**config.mk**
```make
export PLATFORM = ihp-sg13g2
export DESIGN_NAME = wind_lights
export DESIGN_NICKNAME = d
export VERILOG_FILES = /design/src/rtl/wind_lights.sv
export SDC_FILE = /design/constraint.sdc
export NUM_CORES = 1
export LEC_CHECK = 0
export BUFFER_PORTS_ARGS = -buffer_cell sg13g2_buf_2
export CORE_AREA = 20 20 83 86
export DETAILED_ROUTE_END_ITERATION = 8
export DIE_AREA = 0 0 103 106
export SETUP_SLACK_MARGIN = 0.15
export SLEW_MARGIN = 20
export SYNTH_ARGS = -nofsm -noshare
export SYNTH_HDL_FRONTEND = slang
export SYNTH_SLANG_ARGS = --single-unit
```
**constraint.sdc**
```tcl
create_clock -name clk -period 1.1 [get_ports clk]
set_input_delay 0.055 -clock clk [delete_from_list [all_inputs] [get_ports clk]]
set_output_delay 0.055 -clock clk [all_outputs]
set_load 0.05 [all_outputs]
```
**src/rtl/wind_lights.sv**
```systemverilog
// Wind/hazard lamp driver: calm, rotate right-to-left, rotate left-to-right and bounce modes with a built-in step prescaler.
// Optional build macro WIND_LIGHTS_PAUSE_EN adds a pause input that freezes the whole block.
module wind_lights #(
    parameter int NUM_LIGHTS = 3,
    parameter int TICK_DIV   = 1
) (
    input  logic                  clk,
    input  logic                  reset,
    input  logic [1:0]            wind,
`ifdef WIND_LIGHTS_PAUSE_EN
    input  logic                  pause,
`endif
    output logic [NUM_LIGHTS-1:0] lights,
    output logic                  step,
    output logic [1:0]            mode
);

    localparam int CW = (TICK_DIV > 1) ? $clog2(TICK_DIV) : 1;
    localparam logic [CW-1:0] CNT_LAST = CW'(TICK_DIV - 1);

    localparam logic [1:0] WIND_CALM   = 2'b00;
    localparam logic [1:0] WIND_RTL    = 2'b01;
    localparam logic [1:0] WIND_LTR    = 2'b10;
    localparam logic [1:0] WIND_BOUNCE = 2'b11;

    function automatic logic [NUM_LIGHTS-1:0] alt_pattern(input int phase);
        logic [NUM_LIGHTS-1:0] r;
        for (int i = 0; i < NUM_LIGHTS; i++) begin
            r[i] = ((i % 2) == phase);
        end
        return r;
    endfunction

    localparam logic [NUM_LIGHTS-1:0] EVEN   = alt_pattern(0);
    localparam logic [NUM_LIGHTS-1:0] ODD    = alt_pattern(1);
    localparam logic [NUM_LIGHTS-1:0] ONE_LO = NUM_LIGHTS'(1);
    localparam logic [NUM_LIGHTS-1:0] ONE_HI = {1'b1, {(NUM_LIGHTS-1){1'b0}}};

    typedef enum logic {
        DIR_UP   = 1'b0,
        DIR_DOWN = 1'b1
    } dir_t;

    dir_t                  dir;
    dir_t                  dir_next;
    logic [CW-1:0]         cnt;
    logic [NUM_LIGHTS-1:0] lights_next;
    logic [NUM_LIGHTS-1:0] shift_up;
    logic [NUM_LIGHTS-1:0] shift_down;
    logic [1:0]            mode_next;
    logic                  run;
    logic                  tick;

`ifdef WIND_LIGHTS_PAUSE_EN
    assign run = ~pause;
`else
    assign run = 1'b1;
`endif

    // While paused the prescaler holds, so no tick can fire and wind is never sampled.
    assign tick = run && (cnt == CNT_LAST);

    assign shift_up   = {lights[NUM_LIGHTS-2:0], 1'b0};
    assign shift_down = {1'b0, lights[NUM_LIGHTS-1:1]};

    always_comb begin
        lights_next = lights;
        dir_next    = dir;
        mode_next   = mode;
        if (tick) begin
            if (wind != mode) begin
                // Mode change loads the new mode's start pattern instead of advancing.
                mode_next = wind;
                case (wind)
                    WIND_CALM:   lights_next = EVEN;
                    WIND_RTL:    lights_next = ONE_LO;
                    WIND_LTR:    lights_next = ONE_HI;
                    WIND_BOUNCE: begin
                        lights_next = ONE_LO;
                        dir_next    = DIR_UP;
                    end
                    default:     lights_next = EVEN;
                endcase
            end else begin
                case (mode)
                    WIND_CALM:   lights_next = (lights == ODD) ? EVEN : ODD;
                    WIND_RTL:    lights_next = {lights[NUM_LIGHTS-2:0], lights[NUM_LIGHTS-1]};
                    WIND_LTR:    lights_next = {lights[0], lights[NUM_LIGHTS-1:1]};
                    WIND_BOUNCE: begin
                        // Direction flips on the step that lands on an end lamp, so ends are not repeated.
                        if (dir == DIR_UP) begin
                            lights_next = shift_up;
                            if (shift_up[NUM_LIGHTS-1]) dir_next = DIR_DOWN;
                        end else begin
                            lights_next = shift_down;
                            if (shift_down[0]) dir_next = DIR_UP;
                        end
                    end
                    default:     lights_next = EVEN;
                endcase
            end
        end
    end

    always_ff @(posedge clk) begin
        if (reset) begin
            cnt    <= '0;
            lights <= EVEN;
            mode   <= WIND_CALM;
            dir    <= DIR_UP;
            step   <= 1'b0;
        end else begin
            step   <= tick;
            lights <= lights_next;
            mode   <= mode_next;
            dir    <= dir_next;
            if (run) begin
                cnt <= tick ? '0 : cnt + CW'(1);
            end
        end
    end

endmodule
```
After elaboration in Yosys (flattened, before gate mapping)
Index checks and enable logic that the tools add are counted.
{"block": "word_totals", "register_bits": 8, "latchBits": 0, "ramBits": 0, "romBits": 0, "output_inout_bits": 6, "memories": 0}
{"block": "op_classes", "add_sub_neg": 1, "n_mul": 0, "div": 0, "order_cmp": 0, "n_eq_ne": 9, "n_shift": 0, "mux": 11, "bitwise_logic": 1, "reduce_logical": 7}
{"op": "$pmux 3 s4", "count": 1}
{"op": "$mux 3", "count": 3}
{"op": "$pmux 3 s3", "count": 1}
{"op": "$eq 2x2->1 const B", "count": 4}
{"op": "$mux 1", "count": 6}
{"op": "$eq 2x1->1 const B", "count": 2}
{"op": "$logic_not 2->1", "count": 2}
{"op": "$reduce_or 2->1", "count": 2}
{"op": "$eq 3x2->1 const B", "count": 1}
{"op": "$reduce_and 3->1", "count": 1}
{"op": "$ne 2x1->1 const B", "count": 1}
{"op": "$ne 2x2->1", "count": 1}
{"op": "$reduce_and 2->1", "count": 1}
{"op": "$reduce_bool 2->1", "count": 1}
{"op": "$add 1x1->1 const B", "count": 1}
{"op": "$not 1->1", "count": 1}

Depth between registers and ports, before layout
Gate-level depths: netlist of run 1.
{"block": "logic_depth", "word_depth": 4, "ltp_mapped": 5, "ltp_nobuf": 4}

Worst setup path before layout of run 1
No wires, ideal clock.
{"block": "synth_path", "path_type": "reg2reg", "from": "register mode[0]", "to": "register lights[0]", "setup_time_ps": 119, "arrival_ps": 904, "required_time_ps": 981, "setup_slack_ps": 76, "path_stages_with_launch": 6, "path_buffers": 1, "period_less_slack_ps": 1024, "path_cell_list": "dfrbpq_1 buf_16 nor4_2 a221oi_1 a221oi_1 nand2b_1"}
{"block": "synth_via", "elab_chain_len": 3, "word_cells_on_any_way": 7, "classes_between": "eq/ne (4); mux (2); reduce/logical (1)"}
{"item": "start: declaration", "line": "15", "text": "output logic [1:0] mode"}
{"item": "start signal: assignment", "line": "115", "text": "mode <= mode_next;"}
{"item": "$eq 2x2->1 (tied with other cells)", "line": "85", "text": "case (mode)"}
{"item": "$pmux 3 s4", "line": "85"}
{"item": "$mux 3 (*)", "line": "71", "text": "if (wind != mode) begin"}
{"item": "end signal: assignment", "line": "114", "text": "lights <= lights_next;"}
{"item": "end: declaration", "line": "13", "text": "output logic [NUM_LIGHTS-1:0] lights,"}
Mark *: on every way between the ends. The rest lies on a longest branch, timed or not.
A chain may end at the register's enable or synchronous reset.

Worst setup path in the final report of run 1
{"block": "layout_path", "from": "register mode[0]", "to": "register lights[2]"}
Same word-level chain as after synthesis.

==> flow_summary.toml, run 1 <==
[outcome]
outcome = "finished, final reports clean"

[sta]
hold_viol_final = 0
drv_fanout = 0
fin_skew_ps = 0.4419
setup-tns-final_ps = 0
min_period_ps = 876.6
final-max-slew-violation-count = 0
worstMarginPinSlew_ps = 172.4
hold_ws_ps = 72.03
setup_violations = 0
max_freq_ghz = 1.141
relSlewSlack = 0.9312
fin_crit_sh = 0.7969
rsz0062_at_grt = "no"

[synthesis]
avgSynthCellArea_um2 = 15.31
ys_seq_area_frac = 0.4338
synth.top_cell.area_share = 0.4338
synth_cells = 59
yosysTopAreaCell = "dfrbpq_1"
post_synth_instance_area_um2 = 903.6
synth-warning-count = 1
yosys-top-cells-area = "dfrbpq_1 (43%), nand2_1 (5.6%), a21oi_1 (5.0%)"
synth_cell_types = 24
synth-seq-cells = 8

[worst_setup_path]
cp_max_fo = 6
crit_arrival_ps = 920
worstSetupStartpoint = "mode[0]"
critPathLaunchType = "flop"
r2r_start = "mode[0]"
cp.depth = 4
rr_worst_depth = 4
path_buf_inv = 0
slowest_delay_ps = 220
critPathRequiredTime_ps = 1140
critical-path-top-delay-family = "simple AND/OR/NAND/NOR gates"
path_class = "reg -> reg"
path_cells = "or2_2 -> a221oi_1 -> and3_1 -> o21ai_1"
cp-end-kind = "flop"
cp_slowest_cell = "dfrbpq_2"

[place]
place_hpwl_mm = 1.226
place_congestion = 0.4958
place.port_buffers = 9

[die]
die_w_um = 103
rows = 16
die_height_um = 106
taps = 0
coreArea_mm2 = 0.003774
dieArea_mm2 = 0.01092
start_util = 0.2394
pin_count = 10

[cts]
cts_root_buf = "buf_2"
worstSkewPairLatency_ps = 150
h-tree-depth = 1
cts_buffers = 3
clock_sinks = 8
cts_resized = 0
cts_setup_buffers = 0
clk_pin_slew_ps = 50
cts_tree = "built"
clk_path_buf_depth = 2
cts_hold_buffers = 0

[pwr]
p_per_area_mw_per_mm2 = 603.1
vdd_drop_max_v = 0.002223
p_leak_nw = 171.2

[detailed_routing]
drt-total-wl_mm = 1.550
route.metal4.wl_um = 10
drt-wirelength-per-cell_um = 19.38
wl_metal2_um = 794
num_vias = 427
first_pass_iters = 3
drt_iter0_markers = 22
wl_metal3_um = 745
ant_nets = 0
drc_errors = 0
via_per_inst = 5.338

[worst_hold_path]
holdPathStages = 2
hold_start = "reset"
min_path_type = "in -> reg"

[global_route]
grt_start_max_net_pins = 9
grt_pass1_wl_mm = 2.426
overflow = 0
grt_pass1_vias = 409
grt_usage = 0.02090
antenna_found_initial = 0

[cells_and_area]
multi_input_area_um2 = 422.8
seqCellArea_um2 = 395.5
finalNetCount = 85
area.growth.synth_to_final_pct = 15.86
final_common_cell = "buf_2"
final_cell_mix = "buf_2 (14), tiehi (8), nand2_1 (7), dfrbpq_1 (6)"
antenna_cells = 0
n_fill_cell = 268
drive_gt1_frac = 0.2250

[run]
cap_violations = 0
metrics by stage:
stage | cell area, um2 | instances | utilization | total power [mW] | setup WS (ps)
2_1_floorplan | 958.0 | 66 | - | 0.4884 | 162.6
3_3_place_gp | 1009 | 76 | 0.2673 | 0.5093 | 219.0
3_5_place_dp | 1009 | 76 | 0.2673 | 0.5100 | 210.0
4_1_cts | 1043 | 80 | 0.2764 | 0.6352 | 191.3
5_1_grt | 1047 | 80 | 0.2774 | 0.6579 | 161.9
6_report | 1047 | 80 | 0.2774 | 0.6314 | 223.4
layout make-up:
class | count | area share
tie cells | 9 | 0.06239
flip-flops and latches | 8 | 0.3778
inverters | 4 | 0.02080
clock buffers | 4 | 0.03293
multi-input cells | 43 | 0.4038
repair buffers | 12 | 0.1023
layer usage:
| layer | track usage | part of all wire | vias to the layer above |
|---|---|---|---|
| Metal5 | 0 | 0 | - |
| Metal4 | 0 | 0.0065 | 0 |
| Metal3 | 0.03851 | 0.48 | 5 |
| Metal2 | 0.04598 | 0.51 | 183 |
| Metal1 | - | - | 239 |
path summary, 6_finish.rpt:
path / to / slack (ps)
setup reg to reg: lights[2] / 220
hold reg to reg: mode[1] / 330
setup / recovery: lights[2] / 220
hold / removal: mode[1] / 70
flip-flops by register name, indices dropped and copies added (netlist names):
register / count
dir: 1
lights: 3
step: 1
mode: 2
cnt: 1
cell usage after synthesis:
master,n
a221oi_1,3
or2_2,1
nor2_1,4
buf_16,1
nand3b_1,1
or2_1,1
a21oi_1,5
nor2b_1,4
nor4_2,1
nand4_1,1
xor2_1,2
tielo,1
nand2b_1,3
dfrbpq_1,8
nand2_1,7
buf_1,1
and2_1,1
inv_1,4
and3_1,1
nand3_1,1
o21ai_1,5
nor3_1,1
tiehi,1
a22oi_1,1
cell families (layout without fill, tap and decap cells):
kind of cell | after synthesis | count (layout) | share of synthesized area
buffers and inverters | 6 | 20 | 0.08233
other | 2 | 9 | 0.01606
AND/OR/NAND/NOR | 27 | 27 | 0.2751
flip-flops | 8 | 8 | 0.4338
AO/OA/AOI/OAI | 14 | 14 | 0.1606
XOR/XNOR | 2 | 2 | 0.03213
where the power goes:
part	total [mW]	switching, mW	internal, mW
Sequential	0.416	0.0122	0.404
Combinational	0.0903	0.0579	0.0324
Clock	0.125	0.0609	0.0640
worst reg2reg max path, stage by stage, from the launching register on:
cell	delay [ps]
dfrbpq_2	220
or2_2	140
a221oi_1	190
and3_1	160
o21ai_1	60
Note: power is estimated with default switching activity, not from simulation.
==> inputs of run 2 (changes only) <==
- clock period: 1.1 -> 0.8 ns (I/O delays scaled with it)
==> run 2 against run 1 <==
Against the previous run: the flow now finishes with violations (setup timing); non-clock buffer count rose by 14; flip-flop and latch count did not move; setup slack got worse by 290 ps; clock power rose by 43%; core utilization rose by 5.5 points; critical path type unchanged; critical endpoint is now lights[0].
==> flow_summary.toml, run 2 (synthesis results as in run 1) <==
[outcome]
outcome = "finished, violations left"
violations = "setup timing"

[cts]
worstSkewPairLatency_ps = 160
clock_sinks = 8
clk_path_buf_depth = 2
h-tree-depth = 1
cts_buffers = 3
cts_hold_buffers = 0
cts_tree = "built"
clk_pin_slew_ps = 60
cts_root_buf = "buf_2"

[die]
die_w_um = 103
die_height_um = 106
rows = 16
taps = 0
start_util = 0.2394
dieArea_mm2 = 0.01092
coreArea_mm2 = 0.003774
pin_count = 10

[detailed_routing]
wl_metal3_um = 825
route.metal4.wl_um = 44
ant_nets = 0
first_pass_iters = 4
drc_errors = 0
drt_iter0_markers = 38
drt-wirelength-per-cell_um = 18.44
wl_metal2_um = 863
num_vias = 492
via_per_inst = 5.234
drt-total-wl_mm = 1.733

[place]
place.port_buffers = 9
place_hpwl_mm = 1.351
place_congestion = 0.4910
post-place-ws_ps = -42.30

[worst_setup_path]
path_class = "reg -> reg"
cp.depth = 5
critPathRequiredTime_ps = 840
path_cells = "buf_2 -> nor4_2 -> a221oi_1 -> a221oi_1 -> nand2b_1"
slowest_delay_ps = 210
timing.rr.end = "lights[0]"
critPathLaunchType = "flop"
rr_worst_depth = 5
cp-end-kind = "flop"
worst_path_most_repeated_cell = "a221oi_1"
cp_slowest_cell = "dfrbpq_2"
critical-path-top-delay-family = "compound AO/OA/AOI/OAI gates"
rrSetupSlack_ps = -70
cp_max_fo = 6
r2r_start = "mode[0]"
crit_arrival_ps = 910
path_buf_inv = 1

[run]
cap_violations = 0

[cells_and_area]
area.growth.synth_to_final_pct = 38.96
top_register = "lights"
drive_gt1_frac = 0.3404
finalNetCount = 99
antenna_cells = 0
largestRegisters = "lights x3, mode x2"
largest_reg_flops = 3
final_common_cell = "buf_2"
fin_util = 0.3327
final_cell_mix = "buf_2 (14), buf_1 (11), tiehi (8), dfrbpq_2 (6)"

[sta]
hold_viol_final = 0
max_freq_ghz = 1.149
min_period_ps = 870.2
relSlewSlack = 0.9355
setup_ws_ps = -70.17
final-max-slew-violation-count = 0
drv_fanout = 0
rsz0062_at_grt = "yes"
worstMarginPinSlew_ps = 161.7
fin_crit_sh = 1.088
setup_violations = 4
fin_skew_ps = 8.883

[worst_hold_path]
hold_path_end = "mode[1]"
hold_start = "reset"
holdPathStages = 2
min_path_type = "in -> reg"

[global_route]
grt_usage = 0.02331
grt_pass1_wl_mm = 2.707
grt_pass1_vias = 487
antenna_found_initial = 0
overflow = 0
grt_start_max_net_pins = 9

[pwr]
p_leak_nw = 160.2
p_per_area_mw_per_mm2 = 738.1
vdd_drop_max_v = 0.003499
## run 2: cell count changes in the layout (fill, tap and decap cells not counted)
cell	previous run	this run
inv_2	0	1
a21oi_2	0	1
dfrbpq_1	6	2
buf_1	2	11
nand2_2	0	2
a21oi_1	5	4
nor2_1	4	3
nor2_2	0	1
buf_8	0	5
dfrbpq_2	2	6
nand2_1	7	5
inv_1	4	3
## run 2: what timing repair did
item / 4_1_cts / 5_1_grt
hold endpoints to repair: 0 / 0
gates resized for setup: 4 / 14
setup buffers: 1 / 4
pin swaps: 3 / 4
endpoints found under the setup margin: 7 / 10
## run 2: layout make-up
cell class	instances	area, um2
Clock buffer	4	34.47
Fill cell	274	2518
Inverter	4	23.59
Multi-Input combinational cell	43	439.1
Sequential cell	8	402.8
Tie cell	9	65.32
Timing Repair Buffer	26	290.3
## run 2: worst max path at each step
stage             from         to  slack (ps)
2_1_floorplan  mode[0]  lights[2]         -90
4_1_cts        mode[1]  lights[0]         -70
3_5_place_dp   mode[0]  lights[2]         -40
3_3_place_gp   mode[0]  lights[2]         -40
6_report       mode[0]  lights[0]         -70
5_1_grt        mode[0]  lights[0]        -130
## run 2: per-stage QoR
stage                     instances  hold WS [ps]  total power, mW  setup TNS (ps)  area, um2
final                            94         45.67           0.9267          -188.6       1256
after global routing             94         43.72           0.9685          -448.3       1256
after CTS                        90         54.20           0.9064          -198.1       1149
after detailed placement         85         229.4           0.7199          -127.2       1089
after global placement           85         219.8           0.7185          -88.63       1089
after floorplan                  66         92.68           0.6776          -213.3      970.7
## run 2: layer usage
layer	vias up	share of wire	GRT usage
Metal2	213	0.50	0.05103
Metal3	12	0.48	0.04312
Metal5	-	0	0
Metal4	0	0.025	0
Metal1	267	-	-
## run 2: power by group
part / total [mW] / switching, mW / internal (mW)
Combinational: 0.175 / 0.0945 / 0.0800
Clock: 0.179 / 0.0904 / 0.0882
Sequential: 0.573 / 0.0144 / 0.559
Total: 0.927 / 0.199 / 0.727
==> inputs of run 3 (changes only) <==
- CELL_PAD_IN_SITES_DETAIL_PLACEMENT: default -> 0
- CELL_PAD_IN_SITES_GLOBAL_PLACEMENT: default -> 1
- PLACE_DENSITY_LB_ADDON: default -> 0.1
==> run 3 against run 2 <==
Against the previous run: the flow still finishes with violations (setup timing); combinational power is 6% higher; register-to-register slack about the same; first-iteration DRC count fell by 79%; clock skew down 6.9 ps; setup slack got worse by 0.57 ps.
==> flow_summary.toml, run 3 (synthesis results as in run 1) <==
[outcome]
outcome = "finished, violations left"
violations = "setup timing"

[cells_and_area]
antenna_cells = 0
final_common_cell = "buf_2"
area.growth.synth_to_final_pct = 41.57
top_register = "lights"
finalNetCount = 94
n_fill_cell = 270
drive_gt1_frac = 0.3371
largest_reg_flops = 3
largestRegisters = "lights x3, mode x2"
final_cell_mix = "buf_2 (12), tiehi (8), buf_1 (6)"
final_cells = 89

[sta]
fin_skew_ps = 2.000
setup-tns-final_ps = -128.6
worstMarginPinSlew_ps = 152.8
rsz0062_at_grt = "yes"
hold_viol_final = 0
drv_fanout = 0
max_freq_ghz = 1.148
fin_crit_sh = 1.088
relSlewSlack = 0.9391
final-max-slew-violation-count = 0
setup_ws_ps = -70.74
setup_violations = 3
min_period_ps = 870.7

[pwr]
p_sw_frac = 0.2169
intPower_mw = 0.7373
p_per_area_mw_per_mm2 = 736.3
comb_power_share = 0.198
p_leak_nw = 159.8
vdd_drop_max_v = 0.003744
power.share.sequential = 0.606
switchingPower_mw = 0.2043
p_clk_frac = 0.196

[global_route]
grt_pass1_vias = 480
grt_start_max_net_pins = 9
grt_usage = 0.02601
antenna_found_initial = 0
overflow = 0
grt_pass1_wl_mm = 2.901

[die]
die_height_um = 106
rows = 16
dieArea_mm2 = 0.01092
die_w_um = 103
coreArea_mm2 = 0.003774
start_util = 0.2394
taps = 0
pin_count = 10

[worst_setup_path]
path_class = "reg -> reg"
cp_slowest_cell = "dfrbpq_2"
rr_worst_depth = 5
cp.depth = 5
worstSetupStartpoint = "mode[0]"
path_buf_inv = 1
rrSetupSlack_ps = -70
cp_max_fo = 8
crit_path_end = "lights[0]"
critical-path-top-delay-family = "compound AO/OA/AOI/OAI gates"
path_cells = "buf_8 -> nor4_2 -> a221oi_1 -> a221oi_1 -> nand2b_1"
crit_arrival_ps = 910
critPathRequiredTime_ps = 840
slowest_delay_ps = 210
critPathLaunchType = "flop"
cp-end-kind = "flop"
r2r_start = "mode[0]"
worst_path_most_repeated_cell = "a221oi_1"
timing.rr.end = "lights[0]"

[cts]
cts_tree = "built"
clk_pin_slew_ps = 50
worstSkewPairLatency_ps = 160
h-tree-depth = 1
cts_root_buf = "buf_2"
cts_buffers = 3
clk_path_buf_depth = 2
clock_sinks = 8
cts_hold_buffers = 0

[detailed_routing]
num_vias = 440
first_pass_iters = 3
drc_errors = 0
drt_iter0_markers = 8
via_per_inst = 4.944
drt-total-wl_mm = 1.855
ant_nets = 0
drt-wirelength-per-cell_um = 20.84

[worst_hold_path]
hold_start = "reset"
min_path_type = "in -> reg"

[place]
place_hpwl_mm = 1.472
dp.cells = 84
place.port_buffers = 9
place_congestion = 0.4531
post-place-ws_ps = -68.82

[run]
cap_violations = 0
-- run 3: cell count changes in the layout (fill, tap and decap cells not counted), sizes merged --
cell  before  now
buf       30   25
-- run 3: timing repair --
item	CTS	global route
setup endpoints to repair	7	7
cloned	0	0
pin swaps	5	3
resized for setup	13	2
setup buffers	1	0
-- run 3: final cells by class --
class                      instances  area, um2  area share
clock buffer                       4      34.47     0.02695
inverter                           4      27.22     0.02128
multi-input combinational         43      433.6      0.3390
sequential                         8      401.0      0.3135
tie                                9      65.32     0.05106
timing repair buffer              21      317.5      0.2482
-- run 3: power groups by stage --
stage / Sequential [mW] / Clock, mW / Combinational (mW)
global placement: 0.580 / 0 / 0.156
finish: 0.571 / 0.185 / 0.186
global route: 0.572 / 0.216 / 0.202
detailed placement: 0.579 / 0 / 0.155
floorplan: 0.609 / 0 / 0.0687
CTS: 0.571 / 0.196 / 0.186
-- run 3: per-layer routing --
metal,global-route usage,vias to the layer above,wire length [um]
Metal1,-,258,-
Metal5,0,-,0
Metal3,0.03555,0,715
Metal2,0.07448,182,1139
Metal4,0,0,0
-- run 3: through the flow --
step | util | hold slack (ps) | instance area, um2 | power [mW]
6_report | 0.3389 | 51.48 | 1279 | 0.9418
5_1_grt | 0.3389 | 50.80 | 1279 | 0.9890
4_1_cts | 0.3361 | 54.04 | 1268 | 0.9529
3_5_place_dp | 0.2971 | 230.4 | 1121 | 0.7344
3_3_place_gp | 0.2971 | 235.3 | 1121 | 0.7361
2_1_floorplan | - | 92.68 | 970.7 | 0.6776
-- run 3: worst register-to-register path, stage by stage (launching register included) --
cell,delay (ps)
dfrbpq_2,210
buf_8,90
nor4_2,100
a221oi_1,110
a221oi_1,150
nand2b_1,100
-- run 3: worst min path at each step --
| stage | end | slack (ps) | cells past startpoint |
|---|---|---|---|
| final | dir | 50 | 2 |
| after global routing | mode[1] | 50 | 2 |
| after CTS | dir | 50 | 2 |
| after detailed placement | dir | 230 | 2 |
| after global placement | dir | 240 | 2 |
| after floorplan | mode[1] | 90 | 1 |
